[config.mk]
export PLATFORM = asap7
export DESIGN_NAME = ssds_scan_controller
export DESIGN_NICKNAME = d
export VERILOG_FILES = /design/src/rtl/ssds_scan_controller_pkg.sv /design/src/rtl/ssds_scan_controller_slot_timer.sv /design/src/rtl/ssds_scan_controller.sv
export SDC_FILE = /design/constraint.sdc
export NUM_CORES = 1
export LEC_CHECK = 0
export BUFFER_PORTS_ARGS = -buffer_cell BUFx2_ASAP7_75t_R
export CORE_UTILIZATION = 25
export CORNER = BC
export DETAILED_ROUTE_END_ITERATION = 8
export MAX_ROUTING_LAYER = M5
export PLACE_DENSITY = 0.44
export SETUP_SLACK_MARGIN = 5.0
export SYNTH_ARGS = -nofsm -noshare
export SYNTH_HDL_FRONTEND = slang
export SYNTH_SLANG_ARGS = --single-unit
[constraint.sdc]
# times in ps, capacitances in fF
create_clock -name clk -period 430 [get_ports clk]
set_clock_uncertainty 15 [all_clocks]
set_input_delay 86 -clock clk [delete_from_list [all_inputs] [get_ports clk]]
set_output_delay 86 -clock clk [all_outputs]
set_load 1 [all_outputs]
[src/rtl/ssds_scan_controller_pkg.sv]
// Shared definitions for the seven-segment scan controller.
// Contents: digit/segment geometry, scan FSM state encoding, the latched
// per-slot payload, the pin bundle and a polarity helper for the pin stage.
package ssds_scan_controller_pkg;

    localparam int unsigned DIGIT_COUNT   = 4;
    localparam int unsigned SEG_WIDTH     = 7;
    localparam int unsigned BRIGHT_LEVELS = 16;

    typedef enum logic [1:0] {
        ST_IDLE  = 2'd0,
        ST_BLANK = 2'd1,
        ST_ON    = 2'd2,
        ST_OFF   = 2'd3
    } scan_state_t;

    // Captured at slot start so mid-slot input changes cannot tear the display.
    typedef struct packed {
        logic [SEG_WIDTH-1:0] seg;
        logic                 dp;
        logic [3:0]           brightness;
    } slot_t;

    // Logical (1 = asserted) view of the board pins.
    typedef struct packed {
        logic [SEG_WIDTH-1:0]   seg;
        logic                   dp;
        logic [DIGIT_COUNT-1:0] sel;
    } pins_t;

    // Map logical levels onto the board's electrical polarity.
    function automatic pins_t apply_polarity(input pins_t p, input logic active_low);
        return active_low ? pins_t'(~p) : p;
    endfunction

endpackage

[src/rtl/ssds_scan_controller_slot_timer.sv]
// Loadable down-counter used to time the BLANK/ON/OFF phases.
// Ports:
//   clk, rst    clock, synchronous active-high reset
//   load        load load_value this cycle (wins over counting)
//   load_value  value to load; a phase of N cycles loads N-1
//   done_c      count has reached zero (combinational terminal-count flag)
module ssds_scan_controller_slot_timer #(
    parameter int unsigned W = 5
) (
    input  logic         clk,
    input  logic         rst,
    input  logic         load,
    input  logic [W-1:0] load_value,
    output logic         done_c
);

    logic [W-1:0] count;

    // Counts down to zero and holds there until reloaded.
    always_ff @(posedge clk) begin
        if (rst) begin
            count <= '0;
        end else if (load) begin
            count <= load_value;
        end else if (count != '0) begin
            count <= count - W'(1);
        end
    end

    assign done_c = (count == '0);

endmodule

[src/rtl/ssds_scan_controller.sv]
// Time-multiplexes four 7-segment digits plus decimal points onto a shared
// segment bus with one-hot digit selects, a ghost-suppression blank at the
// start of every slot and 16-level brightness PWM inside each slot.
// Ports:
//   clk, rst        clock, synchronous active-high reset
//   en              scan enable; low forces IDLE with all pins inactive
//   digit_0..3      segment patterns {g..a}, 1 = lit
//   dots            decimal points, bit i belongs to digit i
//   brightness      ON steps per slot (0 = dark, 15 = 15/16 duty)
//   seg, dp, sel    registered board pins, polarity set by ACTIVE_LOW
//   frame_tick      one-cycle pulse with the first BLANK cycle of digit 0
//                   following a digit-3 slot
module ssds_scan_controller
    import ssds_scan_controller_pkg::*;
#(
    parameter int unsigned BLANK_CYCLES = 4,
    parameter int unsigned STEP_CYCLES  = 1024,
    parameter bit          ACTIVE_LOW   = 1'b1
) (
    input  logic                   clk,
    input  logic                   rst,
    input  logic                   en,
    input  logic [SEG_WIDTH-1:0]   digit_0,
    input  logic [SEG_WIDTH-1:0]   digit_1,
    input  logic [SEG_WIDTH-1:0]   digit_2,
    input  logic [SEG_WIDTH-1:0]   digit_3,
    input  logic [DIGIT_COUNT-1:0] dots,
    input  logic [3:0]             brightness,
    output logic [SEG_WIDTH-1:0]   seg,
    output logic                   dp,
    output logic [DIGIT_COUNT-1:0] sel,
    output logic                   frame_tick
);

    // Wide enough for the full PWM window; also covers an unusually long blank.
    localparam int unsigned PWM_W   = $clog2(BRIGHT_LEVELS * STEP_CYCLES + 1);
    localparam int unsigned BLANK_W = $clog2(BLANK_CYCLES + 1);
    localparam int unsigned CNT_W   = (PWM_W > BLANK_W) ? PWM_W : BLANK_W;

    localparam logic [CNT_W-1:0] STEP_LEN   = CNT_W'(STEP_CYCLES);
    localparam logic [CNT_W-1:0] BLANK_LAST = CNT_W'(BLANK_CYCLES - 1);
    localparam pins_t            PINS_IDLE  = ACTIVE_LOW ? pins_t'('1) : pins_t'('0);

    scan_state_t state;
    logic [1:0]  digit_idx;
    slot_t       slot;
    pins_t       pins;

    logic             timer_load_c;
    logic [CNT_W-1:0] timer_value_c;
    logic             timer_done_c;
    logic [CNT_W-1:0] on_last_c;
    logic [CNT_W-1:0] off_last_c;
    logic [1:0]       cap_idx_c;
    slot_t            cap_slot_c;
    pins_t            on_pins_c;

    ssds_scan_controller_slot_timer #(
        .W (CNT_W)
    ) u_slot_timer (
        .clk        (clk),
        .rst        (rst),
        .load       (timer_load_c),
        .load_value (timer_value_c),
        .done_c     (timer_done_c)
    );

    // Phase lengths minus one; on_last_c is only used when brightness is non-zero.
    always_comb begin
        on_last_c  = CNT_W'(slot.brightness) * STEP_LEN - CNT_W'(1);
        off_last_c = CNT_W'(5'(BRIGHT_LEVELS) - {1'b0, slot.brightness}) * STEP_LEN
                     - CNT_W'(1);
    end

    // Payload for the slot about to start: digit 0 from IDLE, else the next digit.
    always_comb begin
        cap_idx_c             = (state == ST_IDLE) ? 2'd0 : digit_idx + 2'd1;
        cap_slot_c.seg        = digit_0;
        cap_slot_c.dp         = dots[cap_idx_c];
        cap_slot_c.brightness = brightness;
        case (cap_idx_c)
            2'd1:    cap_slot_c.seg = digit_1;
            2'd2:    cap_slot_c.seg = digit_2;
            2'd3:    cap_slot_c.seg = digit_3;
            default: cap_slot_c.seg = digit_0;
        endcase
    end

    // Logical pin image for the ON phase of the current digit.
    always_comb begin
        on_pins_c     = '0;
        on_pins_c.seg = slot.seg;
        on_pins_c.dp  = slot.dp;
        on_pins_c.sel = 4'b0001 << digit_idx;
    end

    // Reload the timer on every phase change so it is aligned with state.
    always_comb begin
        timer_load_c  = 1'b0;
        timer_value_c = '0;
        if (en) begin
            case (state)
                ST_IDLE: begin
                    timer_load_c  = 1'b1;
                    timer_value_c = BLANK_LAST;
                end
                ST_BLANK: begin
                    timer_load_c  = timer_done_c;
                    timer_value_c = (slot.brightness == 4'd0) ? off_last_c : on_last_c;
                end
                ST_ON: begin
                    timer_load_c  = timer_done_c;
                    timer_value_c = off_last_c;
                end
                ST_OFF: begin
                    timer_load_c  = timer_done_c;
                    timer_value_c = BLANK_LAST;
                end
                default: begin
                    timer_load_c  = 1'b0;
                    timer_value_c = '0;
                end
            endcase
        end
    end

    // Scan FSM with registered pin stage; pins are only active while in ON.
    always_ff @(posedge clk) begin
        if (rst) begin
            state      <= ST_IDLE;
            digit_idx  <= 2'd0;
            slot       <= '0;
            pins       <= PINS_IDLE;
            frame_tick <= 1'b0;
        end else if (!en) begin
            state      <= ST_IDLE;
            digit_idx  <= 2'd0;
            pins       <= PINS_IDLE;
            frame_tick <= 1'b0;
        end else begin
            frame_tick <= 1'b0;
            case (state)
                ST_IDLE: begin
                    state     <= ST_BLANK;
                    digit_idx <= 2'd0;
                    slot      <= cap_slot_c;
                    pins      <= PINS_IDLE;
                end
                ST_BLANK: begin
                    if (timer_done_c) begin
                        if (slot.brightness == 4'd0) begin
                            state <= ST_OFF;
                        end else begin
                            state <= ST_ON;
                            pins  <= apply_polarity(on_pins_c, ACTIVE_LOW);
                        end
                    end
                end
                ST_ON: begin
                    if (timer_done_c) begin
                        state <= ST_OFF;
                        pins  <= PINS_IDLE;
                    end
                end
                ST_OFF: begin
                    if (timer_done_c) begin
                        state      <= ST_BLANK;
                        digit_idx  <= digit_idx + 2'd1;
                        slot       <= cap_slot_c;
                        frame_tick <= (digit_idx == 2'd3);
                    end
                end
                default: begin
                    state <= ST_IDLE;
                    pins  <= PINS_IDLE;
                end
            endcase
        end
    end

    assign seg = pins.seg;
    assign dp  = pins.dp;
    assign sel = pins.sel;

endmodule

==> impl_metrics.ini, run 1 <==
[yosys]
synth_cells = 264
synth_top_area_cell = DFFHQNx1
seq_area_frac_synth_pct = 36.4
synth_area_per_cell_um2 = 0.134
yosysWarnings = 1
syn_nets = 303
synth.area.top_cells = DFFHQNx1 36%, AND2x2 5.5%, XNOR2x2 4.5%, OA211x2 4.3%, NAND2x1 4.2%
synth_top_area_share_pct = 36.4
synth_cell_types = 31
ys_ff_latch = 44
syn_area_um2 = 35.3

[timing]
max_freq_ghz = 3.68
hold_viol = 0
setup_viol = 0
drv_slew = 0
min_period_ps = 272
fin_crit_sh_pct = 63.2
maxSlewHeadroom_pct = 57.5
finalSetupTns_ps = 0
worst_pin_slew_ps = 136
holdWs_ps = 30.2
rsz0062_at_grt = false

[place]
place_hpwl_um = 559
io_buffers = 51
place.gp.congestion = 0.545
placed_area_um2 = 40.1

[final_layout]
seq_area_um2 = 12.8
drive_gt1_share_pct = 43.6
final_common_cell = BUFx2
fin_area_um2 = 40.6
fin_nets = 348
fill_cells = 654
area_growth_pct = 15.0
final_cell_mix = 51 x BUFx2, 44 x DFFHQNx1, 22 x INVx1, 22 x AND2x2, 17 x NAND2x1
multi_input_area_um2 = 19.9
antennaDiodeCount = 0

[cts]
h-tree-depth = 2
cts_made_buffers = 5
cts_buffer_depth = 2
cts_tree = built
numClockSinks = 44
cts_setup_buffers = 0
insertion_delay_ps = 42
ctsResizeCount = 0
cts.clk_slew.worst_paths_ps = 18
ctsHoldBuffers = 0
root_buffer = BUFx4

[floorplan]
ios = 52
row_count = 43
core_area_um2 = 137
die_area_um2 = 193
start_util_pct = 25.7
die_h_um = 13.9
die_x_um = 13.9

[power]
power_density_mw_per_mm2 = 15600
ir_drop_v = 0.00360
cellLeakagePower_nw = 25.7
report.power.total_uw = 633

[critical_path]
timing_worst_setup_path_type = flop to flop
cp-startpoint = u_slot_timer.count[1]
crit_end = slot[1]
r2r-start = u_slot_timer.count[1]
r2r_end = slot[1]
end_kind = flop
worstSetupStartpointType = flop
r2r_cells = 6
r2r_slack_ps = 158
crit_required_ps = 450
path_max_fanout = 13
cp.arrival_ps = 292

[detailed_routing]
routed.top_layer = M5
wl_m2_um = 363
routed_wl_um = 761
wl_m3_um = 346
drt_iter0_drc = 90
antenna_left = 0
via_per_inst = 6.39
routedWlPerCell_um = 1.94
dr.pass1.iters = 4
vias = 2512
m4WireLength_um = 19
drcViolationCount = 0

[global_routing]
grt_pass1_vias = 2480
grt_max_degree = 29
grt_pass1_wl_um = 1220
grt-ovfl-total = 0
grt_usage_pct = 6.40

[flow_run]
drv_cap = 0

[hold_path]
hold_class = flop to flop

[run_status]
outcome = finished clean
metal layers:
metal	track usage, %	vias to the layer above
M4	0.841	33
M2	11.6	1351
M7	-	-
M5	2.08	0
M1	-	1041
M3	9.44	87
M6	-	0
layout make-up:
cell class                      count  area share [%]
Multi-Input combinational cell    184            49.0
Clock buffer                        5            1.26
Tap cell                           86            6.18
Sequential cell                    44            31.6
Timing Repair Buffer               52            9.53
Inverter                           22            2.37
worst max-delay path, cell delays in order, from the launching register on:
cell and delay [ps]:
DFFHQNx1 53, AND5x2 37, AND3x1 44, AOI21x1 48, BUFx6f 30, NAND2x1 10, OA211x2 21
cell usage after synthesis:
master	count
DFFHQNx1	44
AND2x2	22
INVx1	22
NAND2x1	17
OR3x1	15
AND3x1	14
OA211x2	13
OA21x2	12
XNOR2x2	10
AO21x1	9
AO221x1	8
AO22x1	8
NOR2x1	8
AOI21x1	7
AND4x2	6
BUFx6f	6
AND5x1	5
AO32x1	5
OR3x2	5
OR4x1	5
AND4x1	4
BUFx2	3
BUFx3	3
OR2x2	3
XOR2x2	3
AND5x2	2
BUFx4f	1
BUFx5	1
NAND3x1	1
OA22x2	1
OAI22x1	1
worst min path at each step:
| stage | slack [ps] | end | start | depth (start not counted) |
|---|---|---|---|---|
| after floorplan | 27 | u_slot_timer.count[14] | u_slot_timer.count[14] | 2 |
| after global placement | 31 | u_slot_timer.count[14] | u_slot_timer.count[14] | 2 |
| after detailed placement | 30 | u_slot_timer.count[14] | u_slot_timer.count[14] | 2 |
| after CTS | 30 | u_slot_timer.count[14] | u_slot_timer.count[14] | 2 |
| after global routing | 32 | u_slot_timer.count[14] | u_slot_timer.count[14] | 2 |
| final | 30 | u_slot_timer.count[14] | u_slot_timer.count[14] | 2 |
logic make-up after synthesis:
family | share of synthesized area [%]
xor+xnor | 5.91
simple gates | 29.4
compound gates | 21.1
flops | 36.4
buf+inv | 7.23
flip-flops by register name, indices dropped and copies added (netlist names):
signal / count
state: 2
frame_tick: 1
u_slot_timer.count: 15
dp: 1
on_pins_c: 8
slot: 4
sel: 4
digit_idx: 2
seg: 7
metrics by stage:
stage               instances  setup slack, ps  util (%)
finish                    393              158      29.5
global placement          387              124      29.1
CTS                       393              158      29.5
global route              393              144      29.5
floorplan                 264              182         -
detailed placement        388              122      29.2
power by group:
| group | switching (mW) | internal, mW | total (mW) | leakage, nW |
|---|---|---|---|---|
| Combinational | 0.147 | 0.174 | 0.321 | 18.6 |
| Clock | 0.0468 | 0.0282 | 0.0750 | 0.381 |
| Sequential | 0.0336 | 0.203 | 0.236 | 6.68 |
| Total | 0.227 | 0.405 | 0.633 | 25.7 |
Note: power is estimated with default switching activity, not from simulation.
==> inputs of run 2 (changes only) <==
- ABC_AREA: unset -> 1
- PLACE_DENSITY: 0.44 -> 0.45
- clock period: 430 -> 220 ps (I/O delays scaled with it)
==> run 2 against run 1 <==
  * Power grew to 3.0 times the previous value
  * First-iteration DRC count shrank 79%
  * Wire length is 12% higher
  * Synthesized cell count rose by 33%
  * Setup slack worse by 150 ps
  * Flip-flop and latch count is the same
  * Sequential power rose by 110%
  * Worst hold slack worse by 18 ps
  * Clock power rose to 3.1 times the previous value
  * Critical endpoint is now slot[2]
  * Largest cell class unchanged
==> impl_metrics.ini, run 2 <==
[yosys]
yosysWarnings = 1
synthTopCellsByCount = 64 x NAND2x1, 44 x DFFHQNx1, 41 x INVx1
yosysMostFrequentCell = NAND2x1
synth_top_flop_cell = DFFHQNx1
ys_ff_latch = 44
synth_cell_types = 31
synth_top_area_cell = DFFHQNx1
syn_area_um2 = 43.1
seq_area_frac_synth_pct = 29.7
synth_top_area_share_pct = 29.7
synth.area.top_cells = DFFHQNx1 30%, NAND2x1 13%, OAI21x1 9.5%, AOI21x1 7.6%, NOR2x1 6.7%
synthArstFlopShare_pct = 0
synth_area_per_cell_um2 = 0.123
syn_nets = 391
synth_cells = 352

[critical_path]
end_kind = flop
crit_family = simple AND/OR/NAND/NOR gates
cp_slowest_stage_delay_ps = 54
crit_required_ps = 240
cp_common_cell = INVx1
cp.arrival_ps = 228
worstSetupStartpointType = flop
path_cells = NAND2x2, INVx1, NOR2x1, INVx1, NAND3x2, BUFx3, OAI21x1, NOR2x2
path_max_fanout = 10
r2r_slack_ps = 13
timing_worst_setup_path_type = flop to flop
path_buf_inv = 3
critPathSlowestCell = DFFHQNx2

[global_routing]
grt_max_degree = 15
grt_pass1_vias = 2869
grt_pass1_wl_um = 1390
grt_usage_pct = 6.18
grt-ovfl-total = 0

[detailed_routing]
drt_iter0_drc = 19
antenna_left = 0
vias = 2860
routed_wl_um = 849
dr.pass1.iters = 2
via_per_inst = 5.43
routedWlPerCell_um = 1.61
drcViolationCount = 0

[place]
io_buffers = 51
place.gp.congestion = 0.551
place_inst = 512
place_hpwl_um = 686

[flow_run]
drv_cap = 0

[final_layout]
fin_nets = 469
final_common_cell = NAND2x1
top_register = u_slot_timer.count
antennaDiodeCount = 0
layout.cells.non_filler = 527
largest_register_ffs = 15
fin_util_pct = 31.2
drive_gt1_share_pct = 38.5
area_growth_pct = 22.3
final_cell_mix = 59 x NAND2x1, 56 x BUFx2, 43 x DFFHQNx1

[cts]
h-tree-depth = 2
cts_made_buffers = 5
cts.clk_slew.worst_paths_ps = 20
cts_buffer_depth = 2
insertion_delay_ps = 43
numClockSinks = 44
cts_tree = built
root_buffer = BUFx4

[floorplan]
core_area_um2 = 169
start_util_pct = 25.5
ios = 52
die_area_um2 = 229
row_count = 48
die_h_um = 15.1
die_x_um = 15.1

[power]
ir_drop_v = 0.00663
power_density_mw_per_mm2 = 35600
cellLeakagePower_nw = 33.8
report.power.total_mw = 1.88

[timing]
drv_slew = 0
rsz0062_at_grt = false
fin_crit_sh_pct = 94.1
min_period_ps = 207
hold_viol = 0
max_freq_ghz = 4.83
setup_viol = 0
maxSlewHeadroom_pct = 76.4
holdWs_ps = 12.1
worst_pin_slew_ps = 75.5

[run_status]
outcome = finished clean

[hold_path]
hold_class = input port to flop
-- run 2: cell count changes after synthesis, sizes merged, moves of 9 or more --
cell and delta:
NAND2 +61, OA211 -13, AND4 -9, OR3 -19, INV +22, NOR2 +31
AOI21 +21, OAI21 +35
-- run 2: cell families after synthesis --
logic type / Yosys count / synth area share, %
AOI/OAI and AO/OA: 72 / 19.5
and+or+nand+nor: 167 / 38.2
buffers and inverters: 57 / 8.04
DFF: 44 / 29.7
xor gates and xnor gates: 12 / 4.46
-- run 2: report_power, final --
group	total [mW]	internal, mW	switching (mW)
sequential	0.507	0.445	0.0619
clock	0.235	0.132	0.104
combinational	1.13	0.508	0.625
-- run 2: repair_timing --
item	4_1_cts	5_1_grt
resized for setup	0	2
hold endpoints to repair	4	0
setup endpoints to repair	0	16
setup buffers	0	3
hold buffers	4	0
-- run 2: per-layer routing --
metal | global-route usage (%) | routed length, µm
M7 | - | 0
M6 | - | 0
M5 | 1.95 | 35
M4 | 1.26 | 44
M3 | 8.76 | 380
M2 | 11.3 | 389
-- run 2: path summary, 6_finish.rpt --
path / depth (start not counted) / start / endpoint
worst min-delay path: 4 / brightness[1] / slot[1]
worst max-delay path: 8 / state[0] / slot[2]
worst min register to register: 3 / seg[3] / seg[3]
worst max register to register: 8 / state[0] / slot[2]
-- run 2: tightest hold or removal path: cells and delay by family --
kind / cells / cell delay, ps
buf+inv: 2 / 24
compound gates: 1 / 10
simple gates: 1 / 6
-- run 2: per-stage QoR --
stage / setup slack [ps] / instance area [µm²] / TNS [ps]
2_1_floorplan: -17.1 / 43.4 / -392
3_3_place_gp: 6.45 / 51.0 / 0
3_5_place_dp: 5.06 / 51.0 / 0
4_1_cts: 8.01 / 52.5 / 0
5_1_grt: 4.90 / 52.8 / 0
6_report: 12.9 / 52.8 / 0
-- run 2: area by class of cell --
cell class / count / area, µm²
Clock buffer: 8 / 1.14
Fill cell: 820 / 117
Inverter: 44 / 2.01
Multi-Input combinational cell: 251 / 27.1
Sequential cell: 44 / 12.8
Tap cell: 96 / 2.80
Timing Repair Buffer: 84 / 6.84
==> inputs of run 3 (changes only) <==
- CORE_MARGIN: unset -> 0.75
- SLEW_MARGIN: unset -> 0
- SYNTH_HIERARCHICAL: unset -> 1
- SYNTH_MINIMUM_KEEP_SIZE: unset -> 0
==> run 3 against run 2 <==
  * The flow now finishes with violations (negative setup slack)
  * Utilization increased by 2.7 points
  * Cell area increased by 5.6%
  * Critical path depth increased by 5
  * Register-to-register slack got worse by 28 ps
  * Area after synthesis decreased by 2.2%
  * Via count increased by 7.9%
  * Non-clock buffer count increased by 45
==> impl_metrics.ini, run 3 <==
[cts]
root_buffer = BUFx4
cts_buffer_depth = 2
cts_tree = built
numClockSinks = 44
insertion_delay_ps = 43
cts_made_buffers = 5
h-tree-depth = 2
cts.clk_slew.worst_paths_ps = 19

[yosys]
synth_cells = 347
synth_top_area_share_pct = 30.4
synth_top_flop_cell = DFFHQNx1
ys_ff_latch = 44
synth_top_area_cell = DFFHQNx1
syn_nets = 386
synth_area_per_cell_um2 = 0.122
yosysWarnings = 33
syn_area_um2 = 42.2
synthArstFlopShare_pct = 0
synth.area.top_cells = DFFHQNx1 30%, NAND2x1 12%, AOI21x1 11%, OAI21x1 9.1%, INVx1 5.3%
synthTopCellsByCount = 60 x NAND2x1, 51 x INVx1, 44 x DFFHQNx1
yosysMostFrequentCell = NAND2x1
synth_cell_types = 30
seq_area_frac_synth_pct = 30.4

[critical_path]
timing_worst_setup_path_type = flop to flop
worstSetupStartpointType = flop
r2r_end = u_slot_timer/count[4]
cp-startpoint = u_slot_timer/count[3]
crit_required_ps = 238
path_max_fanout = 7
r2r_slack_ps = -15
end_kind = flop
r2r-start = u_slot_timer/count[3]
cp.arrival_ps = 253
r2r_cells = 13
crit_end = u_slot_timer/count[4]

[hold_path]
hp-start = digit_2[4]
hold_class = input port to flop

[floorplan]
ios = 52
start_util_pct = 25.7
core_area_um2 = 164
row_count = 47
die_area_um2 = 210
die_h_um = 14.5
die_x_um = 14.5

[timing]
hold_viol = 0
rsz0062_at_grt = true
maxSlewHeadroom_pct = 72.2
min_period_ps = 235
finalSetupTns_ps = -430
fin_crit_sh_pct = 107
worst_pin_slew_ps = 89.1
layout_setup_ws_ps = -14.6
max_freq_ghz = 4.26
setup_viol = 41
drv_slew = 0

[place]
place_hpwl_um = 699
place.gp.congestion = 0.570
io_buffers = 51
placed_area_um2 = 52.4
place_inst = 527

[final_layout]
largest_register_ffs = 15
final_common_cell = BUFx2
fin_area_um2 = 55.7
fin_nets = 508
layout.cells.non_filler = 564
fin_util_pct = 33.9
drive_gt1_share_pct = 39.1
top_register = u_slot_timer/count
antennaDiodeCount = 0
area_growth_pct = 32.1
final_cell_mix = 67 x BUFx2, 59 x NAND2x1, 52 x BUFx3

[run_status]
violations = negative setup slack
outcome = finished, violations left

[global_routing]
grt_usage_pct = 6.76
grt_max_degree = 13
grt_pass1_vias = 3026
grt-ovfl-total = 0
grt_pass1_wl_um = 1410

[power]
ir_drop_v = 0.00630
power_density_mw_per_mm2 = 36900
cellLeakagePower_nw = 36.2
report.power.total_mw = 2.05

[detailed_routing]
via_per_inst = 5.47
dr.pass1.iters = 2
antenna_left = 0
routedWlPerCell_um = 1.51
vias = 3086
drt_iter0_drc = 48
drcViolationCount = 0
routed_wl_um = 852

[flow_run]
drv_cap = 0
run 3: cell types whose count changed after synthesis, sizes merged, moves of 3 or more:
cell	delta
NAND2	-15
NOR2	-14
AOI21	+12
AND2	-9
OR2	-9
INV	+8
AO21	+7
AOI22	+5
OA21	+4
XOR2	+4
AND3	-3
OA211	+3
run 3: kinds of logic (layout without fill, tap and decap cells):
family	count (synthesis)	in the layout	synth area share [%]
AO/OA/AOI/OAI	103	103	28.5
XOR/XNOR	14	14	5.32
buffers and inverters	66	189	8.47
flip-flops	44	44	30.4
other	1	1	0.104
AND/OR/NAND/NOR	119	119	27.2
run 3: how the worst min path moves through the flow:
stage | end | slack [ps] | depth (start not counted)
2_1_floorplan | seg[5] | 19 | 1
3_3_place_gp | seg[3] | 20 | 1
3_5_place_dp | seg[4] | 20 | 1
4_1_cts | on_pins_c[9] | 3 | 3
5_1_grt | on_pins_c[9] | 3 | 3
6_report | on_pins_c[9] | 3 | 3
run 3: per-stage QoR:
stage,setup slack [ps],hold WS [ps]
3_3_place_gp,-17.9,20.0
2_1_floorplan,-55.9,19.1
3_5_place_dp,-20.2,20.3
4_1_cts,-16.0,3.11
6_report,-14.6,2.99
5_1_grt,-24.8,3.23
run 3: layer usage:
metal  wire [µm]  share of wire [%]  global-route usage [%]
M2           389                 46                    12.4
M3           404                 47                    10.0
M7             0                  0                       -
M6             0                  0                       -
M4            22                2.6                    1.00
M5            35                4.1                    1.86
run 3: layout make-up:
class,count,area [µm²]
multi-input combinational,236,25.9
fill,843,109
tie,1,0.0437
timing repair buffer,129,11.0
tap,94,2.74
inverter,52,2.36
clock buffer,8,0.773
sequential,44,12.8
run 3: timing repair:
item	in CTS	in global routing
gates resized for setup	5	2
pin swaps	12	3
setup buffers	5	7
endpoints found under the hold margin	8	0
cloned	3	0
endpoints found under the setup margin	40	41
hold buffers	14	0
run 3: critical path, stage by stage, from the launching register on:
cell	delay, ps
DFFHQNx1	42
NAND2x1	19
NOR2x2	14
NAND2x2	12
NOR2x2	11
NAND2x2	10
INVx2	8
INVx2	7
AND2x4	15
NOR2x2	14
BUFx6f	18
BUFx6f	12
AO21x1	16
AOI211x1	10
run 3: report_power, final:
group / switching, mW / internal (mW) / total (mW)
Clock: 0.100 / 0.0773 / 0.177
Sequential: 0.0586 / 0.446 / 0.505
Combinational: 0.706 / 0.666 / 1.37
Total: 0.865 / 1.19 / 2.05
